`src/rtl/hazard_unit_mc_if.sv`:
```
// rtl/hazard_unit_mc_if.sv - pipeline hazard-unit signal bundle
// master drives stage information, slave (the hazard unit) returns stall/flush/forward controls.
interface hazard_unit_mc_if #(
  parameter int AW    = 5,
  parameter int LAT_W = 4,
  parameter int CNT_W = 16
);
  logic [AW-1:0]    Rs1_D, Rs2_D;
  logic [AW-1:0]    Rs1_E, Rs2_E, Rd_E;
  logic [1:0]       ResultSrc_E;
  logic             RegWrite_E;
  logic             PCSrc_E;
  logic             MultiStart_E;
  logic [LAT_W-1:0] MultiLat_E;
  logic [AW-1:0]    Rd_M;
  logic             RegWrite_M;
  logic             MemAccess_M;
  logic             DMemReady_M;
  logic [AW-1:0]    Rd_W;
  logic             RegWrite_W;
  logic             CntClear;
  logic [1:0]       ForwardA_E, ForwardB_E;
  logic             Stall_F, Stall_D, Stall_E, Stall_M;
  logic             Flush_D, Flush_E, Flush_M, Flush_W;
  logic             Busy;
  logic             MemTimeout;
  logic [CNT_W-1:0] StallCount, FlushCount;

  modport master (
    output Rs1_D, Rs2_D, Rs1_E, Rs2_E, Rd_E, ResultSrc_E, RegWrite_E, PCSrc_E,
           MultiStart_E, MultiLat_E, Rd_M, RegWrite_M, MemAccess_M, DMemReady_M,
           Rd_W, RegWrite_W, CntClear,
    input  ForwardA_E, ForwardB_E, Stall_F, Stall_D, Stall_E, Stall_M,
           Flush_D, Flush_E, Flush_M, Flush_W, Busy, MemTimeout, StallCount, FlushCount
  );

  modport slave (
    input  Rs1_D, Rs2_D, Rs1_E, Rs2_E, Rd_E, ResultSrc_E, RegWrite_E, PCSrc_E,
           MultiStart_E, MultiLat_E, Rd_M, RegWrite_M, MemAccess_M, DMemReady_M,
           Rd_W, RegWrite_W, CntClear,
    output ForwardA_E, ForwardB_E, Stall_F, Stall_D, Stall_E, Stall_M,
           Flush_D, Flush_E, Flush_M, Flush_W, Busy, MemTimeout, StallCount, FlushCount
  );
endinterface

```
`src/rtl/hazard_unit_mc.sv`:
```
// rtl/hazard_unit_mc.sv - 5-stage pipeline hazard unit with multi-cycle execute and memory-wait watchdog
// Resolves RAW (forward or stall), load-use, branch flush, multi-cycle occupancy and memory back-pressure.
module hazard_unit_mc #(
  parameter int AW         = 5,
  parameter int LAT_W      = 4,
  parameter int FORWARD_EN = 1,
  parameter int TIMEOUT    = 64,
  parameter int CNT_W      = 16
) (
  input  logic            clk,
  input  logic            rst,
  hazard_unit_mc_if.slave hz
);
  localparam int WC_W = (TIMEOUT > 1) ? $clog2(TIMEOUT + 1) : 1;

  typedef enum logic {IDLE, MULTI} state_t;

  state_t           state, state_n;
  logic [LAT_W-1:0] cnt, cnt_n;
  logic [WC_W-1:0]  wait_cnt;
  logic             mem_timeout;
  logic [CNT_W-1:0] stall_count, flush_count;
  logic [1:0]       fwd_a, fwd_b;
  logic             mem_stall, lw_stall, raw_stall, rs1_hit, rs2_hit, multi_stall;
  logic             stall_f, flush_d;

  assign mem_stall = hz.MemAccess_M & ~hz.DMemReady_M;

  assign lw_stall = (hz.ResultSrc_E == 2'b01) && (hz.Rd_E != '0) &&
                    ((hz.Rd_E == hz.Rs1_D) || (hz.Rd_E == hz.Rs2_D));

  // Writeback is not checked: the register file writes through to Decode reads.
  assign rs1_hit = (hz.Rs1_D != '0) && ((hz.RegWrite_E && hz.Rs1_D == hz.Rd_E) ||
                                        (hz.RegWrite_M && hz.Rs1_D == hz.Rd_M));
  assign rs2_hit = (hz.Rs2_D != '0) && ((hz.RegWrite_E && hz.Rs2_D == hz.Rd_E) ||
                                        (hz.RegWrite_M && hz.Rs2_D == hz.Rd_M));
  assign raw_stall = (FORWARD_EN == 0) && (rs1_hit || rs2_hit);

  always_comb begin
    fwd_a = 2'b00;
    fwd_b = 2'b00;
    if (FORWARD_EN != 0) begin
      if (hz.Rs1_E != '0 && hz.RegWrite_M && hz.Rs1_E == hz.Rd_M)      fwd_a = 2'b10;
      else if (hz.Rs1_E != '0 && hz.RegWrite_W && hz.Rs1_E == hz.Rd_W) fwd_a = 2'b01;
      if (hz.Rs2_E != '0 && hz.RegWrite_M && hz.Rs2_E == hz.Rd_M)      fwd_b = 2'b10;
      else if (hz.Rs2_E != '0 && hz.RegWrite_W && hz.Rs2_E == hz.Rd_W) fwd_b = 2'b01;
    end
  end

  // cnt counts remaining Execute cycles; the op's last cycle (cnt==1) releases the stall.
  always_comb begin
    state_n     = state;
    cnt_n       = cnt;
    multi_stall = 1'b0;
    if (!mem_stall) begin
      case (state)
        IDLE: begin
          if (hz.MultiStart_E && hz.MultiLat_E >= LAT_W'(2)) begin
            multi_stall = 1'b1;
            cnt_n       = hz.MultiLat_E - LAT_W'(1);
            state_n     = MULTI;
          end
        end
        MULTI: begin
          if (cnt > LAT_W'(1)) begin
            multi_stall = 1'b1;
            cnt_n       = cnt - LAT_W'(1);
          end else begin
            cnt_n   = '0;
            state_n = IDLE;
          end
        end
        default: begin
          state_n = IDLE;
          cnt_n   = '0;
        end
      endcase
    end
  end

  always_comb begin
    stall_f    = 1'b0;
    flush_d    = 1'b0;
    hz.Stall_D = 1'b0;
    hz.Stall_E = 1'b0;
    hz.Stall_M = 1'b0;
    hz.Flush_E = 1'b0;
    hz.Flush_M = 1'b0;
    hz.Flush_W = 1'b0;
    if (rst) begin
      flush_d    = 1'b1;
      hz.Flush_E = 1'b1;
      hz.Flush_M = 1'b1;
      hz.Flush_W = 1'b1;
    end else if (mem_stall) begin
      stall_f    = 1'b1;
      hz.Stall_D = 1'b1;
      hz.Stall_E = 1'b1;
      hz.Stall_M = 1'b1;
      hz.Flush_W = 1'b1;
    end else if (multi_stall) begin
      stall_f    = 1'b1;
      hz.Stall_D = 1'b1;
      hz.Stall_E = 1'b1;
      hz.Flush_M = 1'b1;
    end else if (hz.PCSrc_E && state == IDLE) begin
      flush_d    = 1'b1;
      hz.Flush_E = 1'b1;
    end else if (lw_stall || raw_stall) begin
      stall_f    = 1'b1;
      hz.Stall_D = 1'b1;
      hz.Flush_E = 1'b1;
    end
  end

  assign hz.Stall_F    = stall_f;
  assign hz.Flush_D    = flush_d;
  assign hz.ForwardA_E = rst ? 2'b00 : fwd_a;
  assign hz.ForwardB_E = rst ? 2'b00 : fwd_b;
  assign hz.Busy       = (state == MULTI);
  assign hz.MemTimeout = mem_timeout;
  assign hz.StallCount = stall_count;
  assign hz.FlushCount = flush_count;

  always_ff @(posedge clk) begin
    if (rst) begin
      state <= IDLE;
      cnt   <= '0;
    end else begin
      state <= state_n;
      cnt   <= cnt_n;
    end
  end

  always_ff @(posedge clk) begin
    if (rst) begin
      wait_cnt    <= '0;
      mem_timeout <= 1'b0;
    end else begin
      if (!mem_stall)          wait_cnt <= '0;
      else if (wait_cnt != '1) wait_cnt <= wait_cnt + WC_W'(1);
      if (TIMEOUT != 0 && mem_stall && wait_cnt == WC_W'(TIMEOUT - 1)) mem_timeout <= 1'b1;
    end
  end

  always_ff @(posedge clk) begin
    if (rst || hz.CntClear) begin
      stall_count <= '0;
      flush_count <= '0;
    end else begin
      if (stall_f && stall_count != '1) stall_count <= stall_count + CNT_W'(1);
      if (flush_d && flush_count != '1) flush_count <= flush_count + CNT_W'(1);
    end
  end
endmodule
```
`src/flat_wrapper.sv`:
```
// flat-port wrapper written by rule: the top's interface ports become plain ports
module hazard_unit_mc_flat 
#(
  parameter int AW         = 5,
  parameter int LAT_W      = 4,
  parameter int FORWARD_EN = 1,
  parameter int TIMEOUT    = 64,
  parameter int CNT_W      = 16
)
  (clk, rst, hz_Rs1_D, hz_Rs2_D, hz_Rs1_E, hz_Rs2_E, hz_Rd_E, hz_ResultSrc_E, hz_RegWrite_E, hz_PCSrc_E, hz_MultiStart_E, hz_MultiLat_E, hz_Rd_M, hz_RegWrite_M, hz_MemAccess_M, hz_DMemReady_M, hz_Rd_W, hz_RegWrite_W, hz_CntClear, hz_ForwardA_E, hz_ForwardB_E, hz_Stall_F, hz_Stall_D, hz_Stall_E, hz_Stall_M, hz_Flush_D, hz_Flush_E, hz_Flush_M, hz_Flush_W, hz_Busy, hz_MemTimeout, hz_StallCount, hz_FlushCount);
  hazard_unit_mc_if #(.AW(AW), .LAT_W(LAT_W), .CNT_W(CNT_W)) hz_i ();
  input  logic clk;
  input  logic rst;
  input wire logic [$bits(hz_i.Rs1_D)-1:0] hz_Rs1_D;
  input wire logic [$bits(hz_i.Rs2_D)-1:0] hz_Rs2_D;
  input wire logic [$bits(hz_i.Rs1_E)-1:0] hz_Rs1_E;
  input wire logic [$bits(hz_i.Rs2_E)-1:0] hz_Rs2_E;
  input wire logic [$bits(hz_i.Rd_E)-1:0] hz_Rd_E;
  input wire logic [$bits(hz_i.ResultSrc_E)-1:0] hz_ResultSrc_E;
  input wire logic [$bits(hz_i.RegWrite_E)-1:0] hz_RegWrite_E;
  input wire logic [$bits(hz_i.PCSrc_E)-1:0] hz_PCSrc_E;
  input wire logic [$bits(hz_i.MultiStart_E)-1:0] hz_MultiStart_E;
  input wire logic [$bits(hz_i.MultiLat_E)-1:0] hz_MultiLat_E;
  input wire logic [$bits(hz_i.Rd_M)-1:0] hz_Rd_M;
  input wire logic [$bits(hz_i.RegWrite_M)-1:0] hz_RegWrite_M;
  input wire logic [$bits(hz_i.MemAccess_M)-1:0] hz_MemAccess_M;
  input wire logic [$bits(hz_i.DMemReady_M)-1:0] hz_DMemReady_M;
  input wire logic [$bits(hz_i.Rd_W)-1:0] hz_Rd_W;
  input wire logic [$bits(hz_i.RegWrite_W)-1:0] hz_RegWrite_W;
  input wire logic [$bits(hz_i.CntClear)-1:0] hz_CntClear;
  output wire logic [$bits(hz_i.ForwardA_E)-1:0] hz_ForwardA_E;
  output wire logic [$bits(hz_i.ForwardB_E)-1:0] hz_ForwardB_E;
  output wire logic [$bits(hz_i.Stall_F)-1:0] hz_Stall_F;
  output wire logic [$bits(hz_i.Stall_D)-1:0] hz_Stall_D;
  output wire logic [$bits(hz_i.Stall_E)-1:0] hz_Stall_E;
  output wire logic [$bits(hz_i.Stall_M)-1:0] hz_Stall_M;
  output wire logic [$bits(hz_i.Flush_D)-1:0] hz_Flush_D;
  output wire logic [$bits(hz_i.Flush_E)-1:0] hz_Flush_E;
  output wire logic [$bits(hz_i.Flush_M)-1:0] hz_Flush_M;
  output wire logic [$bits(hz_i.Flush_W)-1:0] hz_Flush_W;
  output wire logic [$bits(hz_i.Busy)-1:0] hz_Busy;
  output wire logic [$bits(hz_i.MemTimeout)-1:0] hz_MemTimeout;
  output wire logic [$bits(hz_i.StallCount)-1:0] hz_StallCount;
  output wire logic [$bits(hz_i.FlushCount)-1:0] hz_FlushCount;
  assign hz_i.Rs1_D = hz_Rs1_D;
  assign hz_i.Rs2_D = hz_Rs2_D;
  assign hz_i.Rs1_E = hz_Rs1_E;
  assign hz_i.Rs2_E = hz_Rs2_E;
  assign hz_i.Rd_E = hz_Rd_E;
  assign hz_i.ResultSrc_E = hz_ResultSrc_E;
  assign hz_i.RegWrite_E = hz_RegWrite_E;
  assign hz_i.PCSrc_E = hz_PCSrc_E;
  assign hz_i.MultiStart_E = hz_MultiStart_E;
  assign hz_i.MultiLat_E = hz_MultiLat_E;
  assign hz_i.Rd_M = hz_Rd_M;
  assign hz_i.RegWrite_M = hz_RegWrite_M;
  assign hz_i.MemAccess_M = hz_MemAccess_M;
  assign hz_i.DMemReady_M = hz_DMemReady_M;
  assign hz_i.Rd_W = hz_Rd_W;
  assign hz_i.RegWrite_W = hz_RegWrite_W;
  assign hz_i.CntClear = hz_CntClear;
  assign hz_ForwardA_E = hz_i.ForwardA_E;
  assign hz_ForwardB_E = hz_i.ForwardB_E;
  assign hz_Stall_F = hz_i.Stall_F;
  assign hz_Stall_D = hz_i.Stall_D;
  assign hz_Stall_E = hz_i.Stall_E;
  assign hz_Stall_M = hz_i.Stall_M;
  assign hz_Flush_D = hz_i.Flush_D;
  assign hz_Flush_E = hz_i.Flush_E;
  assign hz_Flush_M = hz_i.Flush_M;
  assign hz_Flush_W = hz_i.Flush_W;
  assign hz_Busy = hz_i.Busy;
  assign hz_MemTimeout = hz_i.MemTimeout;
  assign hz_StallCount = hz_i.StallCount;
  assign hz_FlushCount = hz_i.FlushCount;
  hazard_unit_mc #(.AW(AW), .LAT_W(LAT_W), .FORWARD_EN(FORWARD_EN), .TIMEOUT(TIMEOUT), .CNT_W(CNT_W)) u_core (.clk(clk), .rst(rst), .hz(hz_i));
endmodule
```
`config.mk`:
```
export PLATFORM = ihp-sg13g2
export DESIGN_NAME = hazard_unit_mc_flat
export DESIGN_NICKNAME = d
export VERILOG_FILES = /design/src/rtl/hazard_unit_mc_if.sv /design/src/rtl/hazard_unit_mc.sv /design/src/flat_wrapper.sv
export SDC_FILE = /design/constraint.sdc
export NUM_CORES = 1
export LEC_CHECK = 0
export ABC_AREA = 1
export BUFFER_PORTS_ARGS = -buffer_cell sg13g2_buf_4
export CORE_ASPECT_RATIO = 0.75
export CORE_MARGIN = 22
export CORE_UTILIZATION = 54
export DETAILED_ROUTE_END_ITERATION = 12
export GPL_ROUTABILITY_DRIVEN = 0
export GPL_TIMING_DRIVEN = 0
export PLACE_DENSITY = 0.86
export SKIP_LAST_GASP = 1
export SLEW_MARGIN = 25
export SYNTH_ARGS = -nofsm -noshare
export SYNTH_HDL_FRONTEND = slang
export SYNTH_SLANG_ARGS = --single-unit
```
`constraint.sdc`:
```
create_clock -name clk -period 2.5 [get_ports clk]
set_clock_uncertainty 0.1 [all_clocks]
set_input_delay 0 -clock clk [delete_from_list [all_inputs] [get_ports clk]]
set_output_delay 0 -clock clk [all_outputs]
set_load 0.02 [all_outputs]
```
---- Yosys cells after proc, flatten, opt, wreduce, memory -nomap -nowiden ----
Cells that the tools add are included.
word-level totals
  memories ................................ 0
  bits in read-only memories .............. 0
  memory bits (writable) .................. 0
  bits in latches ......................... 0
  register bits after elaboration ......... 45
  output and inout port bits .............. 46
operators by class
  shifts and indexed selects .............. 0
  reduce and logical (&&, ||, !) cells .... 22
  multiplexer cells ....................... 34
  bitwise logic cells ..................... 4
  $add $sub $neg .......................... 5
  $lt $le $gt $ge ......................... 2
  div/mod/pow operators ................... 0
  multiply operators ...................... 0
  equality and inequality tests ........... 12
operator list
  operator                                                                              count
  16-bit by 1-bit adder with 16-bit output (second input constant)                      2
  16-bit != test (second input constant)                                                2
  5-bit equality test                                                                   6
  1-bit 2-to-1 mux                                                                      26
  1-bit logical AND                                                                     15
  5-bit nonzero test                                                                    3
  2-bit 2-to-1 mux                                                                      4
  4-bit 2-to-1 mux                                                                      2
  4-bit one-hot mux with 2 select lines                                                 1
  4-bit by 1-bit subtractor with 4-bit output (second input constant)                   2
  7-bit by 1-bit adder with 7-bit output (second input constant)                        1
  7-bit by 6-bit equality test with 1-bit output (second input constant)                1
  7-bit != test (second input constant)                                                 1
  4-bit by 2-bit greater-or-equal comparator with 1-bit output (second input constant)  1
  4-bit by 1-bit > comparator with 1-bit output (second input constant)                 1
  1-bit inverter                                                                        3
  2-bit by 1-bit equality test with 1-bit output (second input constant)                1
  1-bit logical OR                                                                      2
  2-bit by 1-bit != test with 1-bit output (second input constant)                      1
  1-bit one-hot mux with 2 select lines                                                 1
  2-bit AND reduction                                                                   1
  2-bit OR reduction                                                                    1
  1-bit AND                                                                             1

---- Longest topological paths before layout ----
Gate-level depths: netlist of run 1.
  word-level depth ........................ 9
  depth in mapped cells ................... 16
  depth with buffers taken out ............ 16

---- Worst setup path after synthesis of run 1 ----
OpenSTA, ideal clock, no wires.
  path type ............................... reg2reg
  start ................................... register u_core.flush_count[1], in the netlist u_core.hz.FlushCount[1]
  end ..................................... register u_core.flush_count[11], in the netlist u_core.hz.FlushCount[11]
  buffers on the path ..................... 1
  cell stages (with the launch flop) ...... 12
  clock period less this slack ............ 1.816 ns
  slack ................................... 0.684 ns
  data arrival time ....................... 1.590 ns
  library setup time ...................... 0.125 ns
  path through ............................ dfrbpq_1 > nand2_2 > nor3_2 > nand4_1 > nor3_2 > nand4_1 > nor3_2 > nand3_1 > buf_4 > nand2_2 > nand2_1 > a21oi_2
on the way
  longest elaborated chain between the ends .. 2
  elaborated cells on any way between the ends .. 3
RTL lines
  item                                                                                              line                   RTL
  start, declared                                                                                   hazard_unit_mc.sv:22   logic [CNT_W-1:0] stall_count, flush_count;
  start signal, assigned                                                                            hazard_unit_mc.sv:152  if (flush_d && flush_count != '1) flush_count <= flush_count + CNT_W'(1);
  parallel branches: the longest is 2 deep, another holds 16-bit by 1-bit adder with 16-bit output  --
Parallel ways; which one is timed is not known.
A chain may end at the register's enable or synchronous reset.

---- Worst setup path after layout of run 1 ----
  start ................................... register u_core.flush_count[1], in the netlist u_core.hz.FlushCount[1]
  end ..................................... register u_core.flush_count[2], in the netlist u_core.hz.FlushCount[2]
Same word-level chain as after synthesis.

==> summary.md, run 1 <==
| Metric | Value |
|---|---|
| CTS clock-pin slew for the worst setup and hold paths | `~50 ps` |
| Post-CTS sizing | `0` |
| DRC violations left | `0` |
| Clock sinks | `45` |
| IO Count | `97` |
| Mapped Area | `around 0.0054 mm^2` |
| Largest net degree at the start of global routing | `9` |
| Die W | `around 160 um` |
| Power per standard cell area | `between 200 and 250 mW/mm^2` |
| Main flop type after synthesis | `dfrbpq_1` |
| Fin area | `between 0.007 and 0.008 mm^2` |
| Status | `finished clean` |
| Worst reg2reg setup slack | `approximately 240 ps` |
| Post-route ant nets | `0` |
| # rows | `22` |
| Static Leak | `183.9 nW` |
| Share of power burned in registers | `between 60% and 70%` |
| Cell Area, Placed | `~0.0072 mm^2` |
| Period utilisation layout | `between 90 and 100%` |
| Slew Viols, Final | `0` |
| Layout cell share with drive strength beyond 1 | `about 22%` |
| Wirelength, routed | `12,460 um` |
| Crit path to | `u_core.hz.FlushCount[2]` |
| Placed insts | `between 500 and 600` |
| CTS root buf | `buf_4` |
| Internal power | `about 1.2 mW` |
| Num CTS Buffers | `9` |
| Number of global-route vias before repair | `around 3,100` |
| Initial DRC Count | `approximately 160` |
| Worst hold stages | `6` |
| Cts hold-fix bufs | `8` |
| Area Growth Syn to Fin | `37.56%` |
| Distinct cells, synth | `30` |
| Total die area | `between 0.02 and 0.025 mm^2` |
| Endpoints failing setup | `0` |
| CP Capture Type | `register` |
| Slew HR | `about nine tenths` |
| Port Buffer Count | `95` |
| Max-cap violations | `0` |
| Most frequent cell after synthesis | `nand2_1` |
| GR Util All Layers | `between 8 and 9%` |
| Synth top area share | `40.57%` |
| Die H | `approximately 130 um` |
| Switching share of power | `just under 20%` |
| Most common library cells after synthesis | `nand2_1, nor2_1, inv_1` |
| Non-filler instance count after layout | `around 570` |
| Later-pin clock latency in the skew report | `~230 ps` |
| Core area | `just under 0.01 mm^2` |
| Sw power | `around 0.30 mW` |
| #FFs+latches synth | `45` |
| GRT overflow | `0` |
| CP required | `between 2000 and 3000 ps` |
| Worst Path Arrival | `approximately 2300 ps` |
| Worst r2r path cells | `13` |
| Max-fanout violation count | `0` |
| Starting Density | `a little under three fifths` |
| CP Class | `reg -> reg` |
| Post-DP HPWL | `10,420 um` |
| Global-route wire length before repair | `a little under 20,000 um` |
| YS warnings | `1` |
| Reg2reg start | `u_core.hz.FlushCount[1]` |
| Drt pass-1 iters | `4` |
| Crit path time final | `roughly 2300 ps` |
| Yosys top cell by area | `dfrbpq_1` |
| Antenna fix cells | `0` |
| WL/cell | `21.71 um` |
| Vias | `around 3,100` |
| R2r endpoint | `u_core.hz.FlushCount[2]` |
| Worst slew pin tran | `about 280 ps` |
| Maximum VDD drop | `between 2000 and 2500 uV` |
| Post-synthesis cell count | `~400` |
| Fin. Hold Viols | `0` |
| Clock power share | `roughly a fifth` |
| # Post-CTS Setup Buffers | `0` |
| Tap Cells | `0` |
| Syn Area/Cell | `between 10 and 15 um^2` |
| Achievable clock frequency | `between 0.4 and 0.5 GHz` |
| Crit start category | `register` |
| Register area share after synthesis | `40.57%` |
| Setup TNS | `0 ps` |
| Setup repair after global routing missed its margin | `false` |
| Hold Path Class | `in -> reg` |
| CTS Buffer Depth | `2` |
| Final setup margin | `235.2 ps` |
| Initial antenna violation count | `0` |
| TritonCTS clock tree | `done` |
| Pre-CTS WS | `252.5 ps` |
| CP max FO | `8` |
| Vias/cell | `between 5 and 6` |
| Htree depth | `3` |
| Min Hold Slack | `120.0 ps` |
| Area contributors post-synth | `dfrbpq_1, xnor2_1, nand2_1` |
| Critical path startpoint | `u_core.hz.FlushCount[1]` |
| Comb power frac | `approximately 16%` |
| Final nets | `624` |
-- routing by layer --
layer,vias to the layer above,global-route usage (%),wire [um],part of all wire (%)
Metal5,-,0,0,0
Metal3,63,11.91,4953,40
Metal4,0,0.1951,354,2.8
Metal1,1636,-,-,-
Metal2,1375,21.99,7151,57
-- power groups by stage --
stage	Combinational (mW)	Clock, mW	Sequential [mW]
2_1_floorplan	0.115	0	1.02
3_3_place_gp	0.218	0	1.02
3_5_place_dp	0.229	0	1.02
4_1_cts	0.238	0.305	1.00
5_1_grt	0.264	0.330	1.00
6_report	0.240	0.298	1.00
-- logic make-up (layout without fill, tap and decap cells) --
group | count (synthesis) | in the layout | synth area share, %
buf+inv | 61 | 185 | 7.613
flops | 45 | 45 | 40.57
simple gates | 198 | 198 | 30.45
compound gates | 63 | 63 | 11.08
xor+xnor | 38 | 38 | 10.15
other cells | 1 | 45 | 0.1336
-- worst min-delay path by stage --
stage | start | endpoint
2_1_floorplan | rst | u_core.cnt[3]
3_3_place_gp | rst | u_core.cnt[3]
3_5_place_dp | rst | u_core.cnt[3]
4_1_cts | hz_MultiLat_E[2] | u_core.cnt[2]
5_1_grt | hz_MultiLat_E[2] | u_core.cnt[2]
6_report | hz_MultiLat_E[2] | u_core.cnt[2]
-- worst max-delay path: stages (launching register included) --
cell and delay, ps:
dfrbpq_1 240, nand2_2 100, nor3_2 160, nand4_1 250, nor3_2 190, nand4_1 260, nor3_2 180, nand3_1 110
buf_4 110, nand2_2 100, inv_8 40, buf_1 170, nor2_2 100, nor2_1 60
-- placed cells by master (no fill, tap or decap), types with 8 or more instances in the layout --
| master | n |
|---|---|
| nor2_1 | 55 |
| o21ai_1 | 21 |
| nand2_1 | 56 |
| tiehi | 45 |
| inv_1 | 52 |
| dfrbpq_1 | 45 |
| xnor2_1 | 32 |
| buf_4 | 106 |
| nor2b_1 | 9 |
| nor3_1 | 12 |
| buf_1 | 14 |
| a21oi_1 | 32 |
| nand2b_1 | 9 |
| nand4_1 | 8 |
| dlygate4sd3_1 | 8 |
| nand3_1 | 32 |
-- sequential cells by signal, indices dropped and copies added, names as in the netlist --
name and count:
u_core.hz.Busy 1, u_core.cnt 4, u_core.wait_cnt 7, u_core.hz.StallCount 16, u_core.hz.MemTimeout 1, u_core.hz.FlushCount 16
-- metrics by stage --
step,total power [mW],utilization [%]
after global routing,1.598,77.71
after CTS,1.547,77.71
after floorplan,1.135,-
final,1.543,77.71
after detailed placement,1.246,74.82
after global placement,1.235,74.14
-- final cells by class --
type                            count  area [um^2]
Clock inverter                      3        16.33
Clock buffer                        9        130.6
Inverter                           51        292.1
Multi-Input combinational cell    299         2809
Buffer                             10        121.6
Tie cell                           45        326.6
Sequential cell                    45         2205
Timing Repair Buffer              112         1575
Fill cell                         440         2145
No activity file was read; power rests on OpenSTA's default activity.
==> inputs of run 2 (changes only) <==
clock period = 2.4 ns   (was 2.5 ns; I/O delays follow)
==> run 2 against run 1 <==
Effect of this change: sequential power increased by 5%; design area about the same; count of clock-buffer cells in the layout unchanged; global-route usage unchanged; non-clock buffer count increased by 1; power increased by 4.1%; utilization increased by 0.075 points; maximum frequency increased by 2.8%; register-to-register slack got worse by 40 ps; flip-flop and latch count unchanged; sequential share of layout area about the same; critical path type unchanged; critical endpoint is now u_core.hz.StallCount[6]; largest power group unchanged; highest routed layer unchanged.
==> summary.md, run 2 (synthesis gave the netlist of run 1 again) <==
| Metric | Value |
|---|---|
| Status | `finished clean` |
| Later-pin clock latency in the skew report | `between 200 and 250 ps` |
| Delay of the slowest cell on the worst path | `between 200 and 250 ps` |
| Non-filler instance count after layout | `approximately 580` |
| Slew Viols, Final | `0` |
| Overall Power | `1.605 mW` |
| Crit-path slowest cell | `dfrbpq_1` |
| Period utilisation layout | `91.76%` |
| Worst Path Arrival | `between 2000 and 2500 ps` |
| Num CTS Buffers | `9` |
| Static Leak | `between 150 and 200 nW` |
| Initial antenna violation count | `0` |
| Core area | `slightly below 0.01 mm^2` |
| Reg2reg start | `u_core.hz.StallCount[1]` |
| Max-cap violations | `0` |
| Die H | `roughly 130 um` |
| Fin area | `roughly 0.0075 mm^2` |
| Register Area | `around 0.0022 mm^2` |
| Slew HR | `about 89%` |
| Max-fanout violation count | `0` |
| CP Capture Type | `register` |
| Largest net degree at the start of global routing | `9` |
| Total die area | `0.02092 mm^2` |
| Utilization after layout | `77.78%` |
| GR Util All Layers | `8.203%` |
| CP required | `approximately 2400 ps` |
| Post-DP HPWL | `approximately 10,000 um` |
| Number of fill cells | `~440` |
| Fin. Hold Viols | `0` |
| Sw power | `~0.31 mW` |
| TritonCTS clock tree | `done` |
| Worst reg2reg setup slack | `just under 200 ps` |
| CTS clock-pin slew for the worst setup and hold paths | `50 ps` |
| WL/cell | `approximately 22 um` |
| DRC violations left | `0` |
| Worst slew pin tran | `around 280 ps` |
| Commonest non-fill, non-tap cell in the layout | `buf_4` |
| Most frequent cells in the layout | `buf_4, nand2_1, nor2_1` |
| CTS Buffer Depth | `2` |
| Number of global-route vias before repair | `3,090` |
| Post-route ant nets | `0` |
| CP max FO | `8` |
| CP Class | `reg -> reg` |
| Die W | `around 160 um` |
| Worst hold stages | `6` |
| Tap Cells | `0` |
| Clock power share | `between 10% and 20%` |
| Crit start category | `register` |
| Pre-CTS WS | `~150 ps` |
| Comb power frac | `~16%` |
| Vias/cell | `about 5.4` |
| Crit path time final | `between 2000 and 2500 ps` |
| Share of power burned in registers | `65.2%` |
| Switching share of power | `approximately a fifth` |
| Antenna fix cells | `0` |
| Htree depth | `3` |
| Port Buffer Count | `95` |
| Hold_sp | `hz_MultiLat_E[2]` |
| Area Growth Syn to Fin | `37.70%` |
| IO Count | `between 90 and 100` |
| Endpoints failing setup | `0` |
| Most common cell on crit path | `nand2_1` |
| Starting Density | `56.49%` |
| Post-CTS sizing | `0` |
| Final nets | `625` |
| Cell Area, Placed | `around 0.0072 mm^2` |
| Vias | `a little over 3,000` |
| Final setup margin | `197.9 ps` |
| Worst Hold Path EP | `u_core.cnt[2]` |
| Setup TNS | `0 ps` |
| Hold Path Class | `in -> reg` |
| Min Hold Slack | `121.2 ps` |
| Crit-path cells | `nand2_1, nor2_1, nand2_1, nor2_1, nand2_1, nor2b_1, nand2_1, nor2_1, nand3_1, nor2b_2, nand4_1, buf_2, buf_4, buf_1, a21oi_1, nor2b_1` |
| Layout cell share with drive strength beyond 1 | `21.74%` |
| Worst r2r path cells | `16` |
| R2r endpoint | `u_core.hz.StallCount[6]` |
| Drt pass-1 iters | `4` |
| Clock sinks | `45` |
| Placed insts | `about 550` |
| Global-route wire length before repair | `between 15,000 and 20,000 um` |
| GRT overflow | `0` |
| CTS root buf | `buf_4` |
| Critical path startpoint | `u_core.hz.StallCount[1]` |
| Setup repair after global routing missed its margin | `false` |
| Achievable clock frequency | `approximately 0.45 GHz` |
| Wirelength, routed | `roughly 12,000 um` |
| Internal power | `around 1.3 mW` |
| Maximum VDD drop | `between 2000 and 2500 uV` |
| Initial DRC Count | `180` |
| # rows | `22` |
| Power per standard cell area | `about 210 mW/mm^2` |
| Multi-input gate area in the final layout | `approximately 0.0028 mm^2` |
run 2: what timing repair did:
item,4_1_cts,5_1_grt
setup endpoints to repair,0,8
setup buffers,0,1
hold endpoints to repair,10,0
hold buffers,8,0
run 2: how the worst max path moves through the flow:
| stage | end | slack (ps) |
|---|---|---|
| floorplan | u_core.hz.FlushCount[11] | 580 |
| global placement | u_core.hz.FlushCount[10] | 430 |
| detailed placement | u_core.hz.FlushCount[6] | 150 |
| CTS | u_core.hz.FlushCount[2] | 120 |
| global route | u_core.hz.StallCount[6] | 20 |
| finish | u_core.hz.StallCount[6] | 200 |
run 2: metal layers:
metal	global-route usage, %	wire length (um)
Metal3	11.91	4948
Metal2	21.99	7080
Metal5	0	0
Metal4	0.1951	377
run 2: power groups by stage:
stage	Clock [mW]	Sequential, mW	Combinational, mW
after floorplan	0	1.06	0.120
after global placement	0	1.06	0.227
after detailed placement	0	1.06	0.239
after CTS	0.318	1.05	0.248
after global routing	0.344	1.05	0.275
final	0.309	1.05	0.250
run 2: cell type report:
type	count	area share, %
Clock inverter	3	0.2182
Multi-Input combinational cell	299	37.54
Buffer	10	1.625
Sequential cell	45	29.46
Clock buffer	9	1.746
Timing Repair Buffer	113	21.14
Inverter	51	3.904
Tie cell	45	4.365
run 2: worst max-delay path: cells and delay by family, from the launching register on:
kind	cells	cell delay [ps]
simple gates	12	1280
buf+inv	3	380
flops	1	210
compound gates	1	100
==> inputs of run 3 (changes only) <==
ABC_CLOCK_PERIOD_IN_PS = 2300   (was not set)
CORE_ASPECT_RATIO = not set   (was 0.75)
clock period = 2.3 ns   (was 2.4 ns; I/O delays follow)
==> run 3 against run 2 <==
Effect of this change: first-iteration DRC count grew 37%; maximum frequency increased by 1.8%; global-route usage down 0.13 points; critical endpoint unchanged; routed wire length down 0.60%; die area is 0.44% lower; count of clock-buffer cells in the layout is the same; worst hold slack worse by 110 ps; non-clock buffer count is 2 higher; setup slack got worse by 62 ps.
==> summary.md, run 3 (synthesis gave the netlist of run 1 again) <==
| Metric | Value |
|---|---|
| Initial antenna violation count | `0` |
| TritonCTS clock tree | `done` |
| Overall Power | `between 1.5 and 2 mW` |
| Largest net degree at the start of global routing | `9` |
| Slew HR | `~89%` |
| Crit-path slowest cell | `dfrbpq_1` |
| Final setup margin | `136.1 ps` |
| Tap Cells | `0` |
| Global-route wire length before repair | `roughly 19,000 um` |
| Achievable clock frequency | `~0.46 GHz` |
| Crit start category | `register` |
| Vias/cell | `5.338` |
| CP Class | `reg -> reg` |
| Worst Path Arrival | `2170 ps` |
| Register Area | `roughly 0.0022 mm^2` |
| CTS root buf | `buf_4` |
| CP max FO | `8` |
| Endpoints failing setup | `0` |
| Delay of the slowest cell on the worst path | `between 200 and 250 ps` |
| CTS clock-pin slew for the worst setup and hold paths | `roughly 50 ps` |
| Multi-input gate area in the final layout | `between 0.002 and 0.003 mm^2` |
| Utilization after layout | `76.48%` |
| CP required | `roughly 2300 ps` |
| Setup repair after global routing missed its margin | `true` |
| Power per standard cell area | `approximately 220 mW/mm^2` |
| WP buf/inv | `3` |
| Period utilisation layout | `94.08%` |
| Die H | `around 140 um` |
| Layout cell share with drive strength beyond 1 | `between 20% and 30%` |
| Htree depth | `3` |
| Starting Density | `55.38%` |
| Most common cell on crit path | `nand2_1` |
| Maximum VDD drop | `about 2300 uV` |
| Most frequent cells in the layout | `buf_4, nand2_1, nor2_1` |
| Later-pin clock latency in the skew report | `roughly 220 ps` |
| # rows | `26` |
| Drt pass-1 iters | `4` |
| Crit path time final | `between 2000 and 2500 ps` |
| Num CTS Buffers | `9` |
| Post-DP HPWL | `slightly above 10,000 um` |
| Port Buffer Count | `95` |
| Max-cap violations | `0` |
| IO Count | `a little under 100` |
| Status | `finished clean` |
| Slew Viols, Final | `0` |
| Max-fanout violation count | `0` |
| Number of global-route vias before repair | `between 2,000 and 3,000` |
| Wirelength, routed | `approximately 12,000 um` |
| Cell Area, Placed | `a little over 0.007 mm^2` |
| GRT overflow | `0` |
| GR Util All Layers | `8.073%` |
| Number of fill cells | `~440` |
| Hold Path Class | `in -> reg` |
| Fin area | `0.007504 mm^2` |
| Total die area | `~0.021 mm^2` |
| DRC violations left | `0` |
| CTS Buffer Depth | `2` |
| Clock sinks | `45` |
| Post-route ant nets | `0` |
| WL/cell | `21.37 um` |
| Vias | `3,080` |
| Area Growth Syn to Fin | `38.10%` |
| Initial DRC Count | `between 200 and 250` |
| Fin. Hold Viols | `0` |
| Crit-path cells | `nand2_1, nor2_1, nand2_1, nor2_1, nand2_1, nor2b_1, nand2_1, nor2_2, nand3_1, nor2b_2, nand4_1, buf_2, buf_4, buf_2, a21oi_1, nor2b_1` |
| Core area | `around 0.01 mm^2` |
| CP Capture Type | `register` |
| Antenna fix cells | `0` |
| Pre-CTS WS | `~73 ps` |
| Static Leak | `around 200 nW` |
| Min Hold Slack | `13.04 ps` |
| Die W | `144.3 um` |
| Worst slew pin tran | `281.9 ps` |
| Commonest non-fill, non-tap cell in the layout | `buf_4` |
| Final nets | `around 630` |
| Family with the most delay on the worst path | `simple AND/OR/NAND/NOR gates` |
[run 3: changes by cell type in the layout (fill, tap and decap cells not counted), sizes merged]
cell         before  now
buf             124  127
dlygate4sd3       8    7
[run 3: what timing repair did]
action	CTS	global route
hold endpoints to repair	10	0
setup endpoints to repair	0	22
hold buffers	7	0
resized for setup	0	4
setup buffers	0	4
[run 3: layer usage]
layer / track usage, % / wire length, um / vias up
Metal1: - / - / 1642
Metal2: 23.68 / 7397 / 1342
Metal3: 10.24 / 4454 / 94
Metal4: 0.1319 / 455 / 2
Metal5: 0 / 25 / -
[run 3: layout make-up]
type,instances,share of cell area (%)
inverters,51,3.893
plain buffers,10,1.620
clock inverters,3,0.2176
repair buffers,115,21.20
tie cells,45,4.352
flip-flops and latches,45,29.38
clock buffers,9,1.741
multi-input cells,299,37.60
[run 3: final timing paths]
path                           start                 endpoint  slack (ps)  cells past startpoint
max          u_core.hz.StallCount[0]  u_core.hz.StallCount[6]         140                     16
min                 hz_MultiLat_E[3]            u_core.cnt[3]          10                      5
max reg2reg  u_core.hz.StallCount[0]  u_core.hz.StallCount[6]         140                     16
min reg2reg       u_core.wait_cnt[1]       u_core.wait_cnt[1]         200                      2
[run 3: worst reg2reg max path, delay by kind of cell, from the launching register on]
| kind | cells | stage delay [ps] |
|---|---|---|
| buffers and inverters | 3 | 370 |
| AOI/OAI and AO/OA | 1 | 80 |
| DFF | 1 | 220 |
| and+or+nand+nor | 12 | 1270 |
[run 3: where the power goes]
part,switching [mW],internal [mW]
sequential,0.0127,1.08
combinational,0.135,0.124
clock,0.178,0.148
total,0.325,1.35
[run 3: metrics by stage]
step / cells / setup TNS, ps
finish: 577 / 0
global route: 577 / -6.745
CTS: 573 / 0
detailed placement: 554 / 0
global placement: 545 / 0
floorplan: 450 / 0
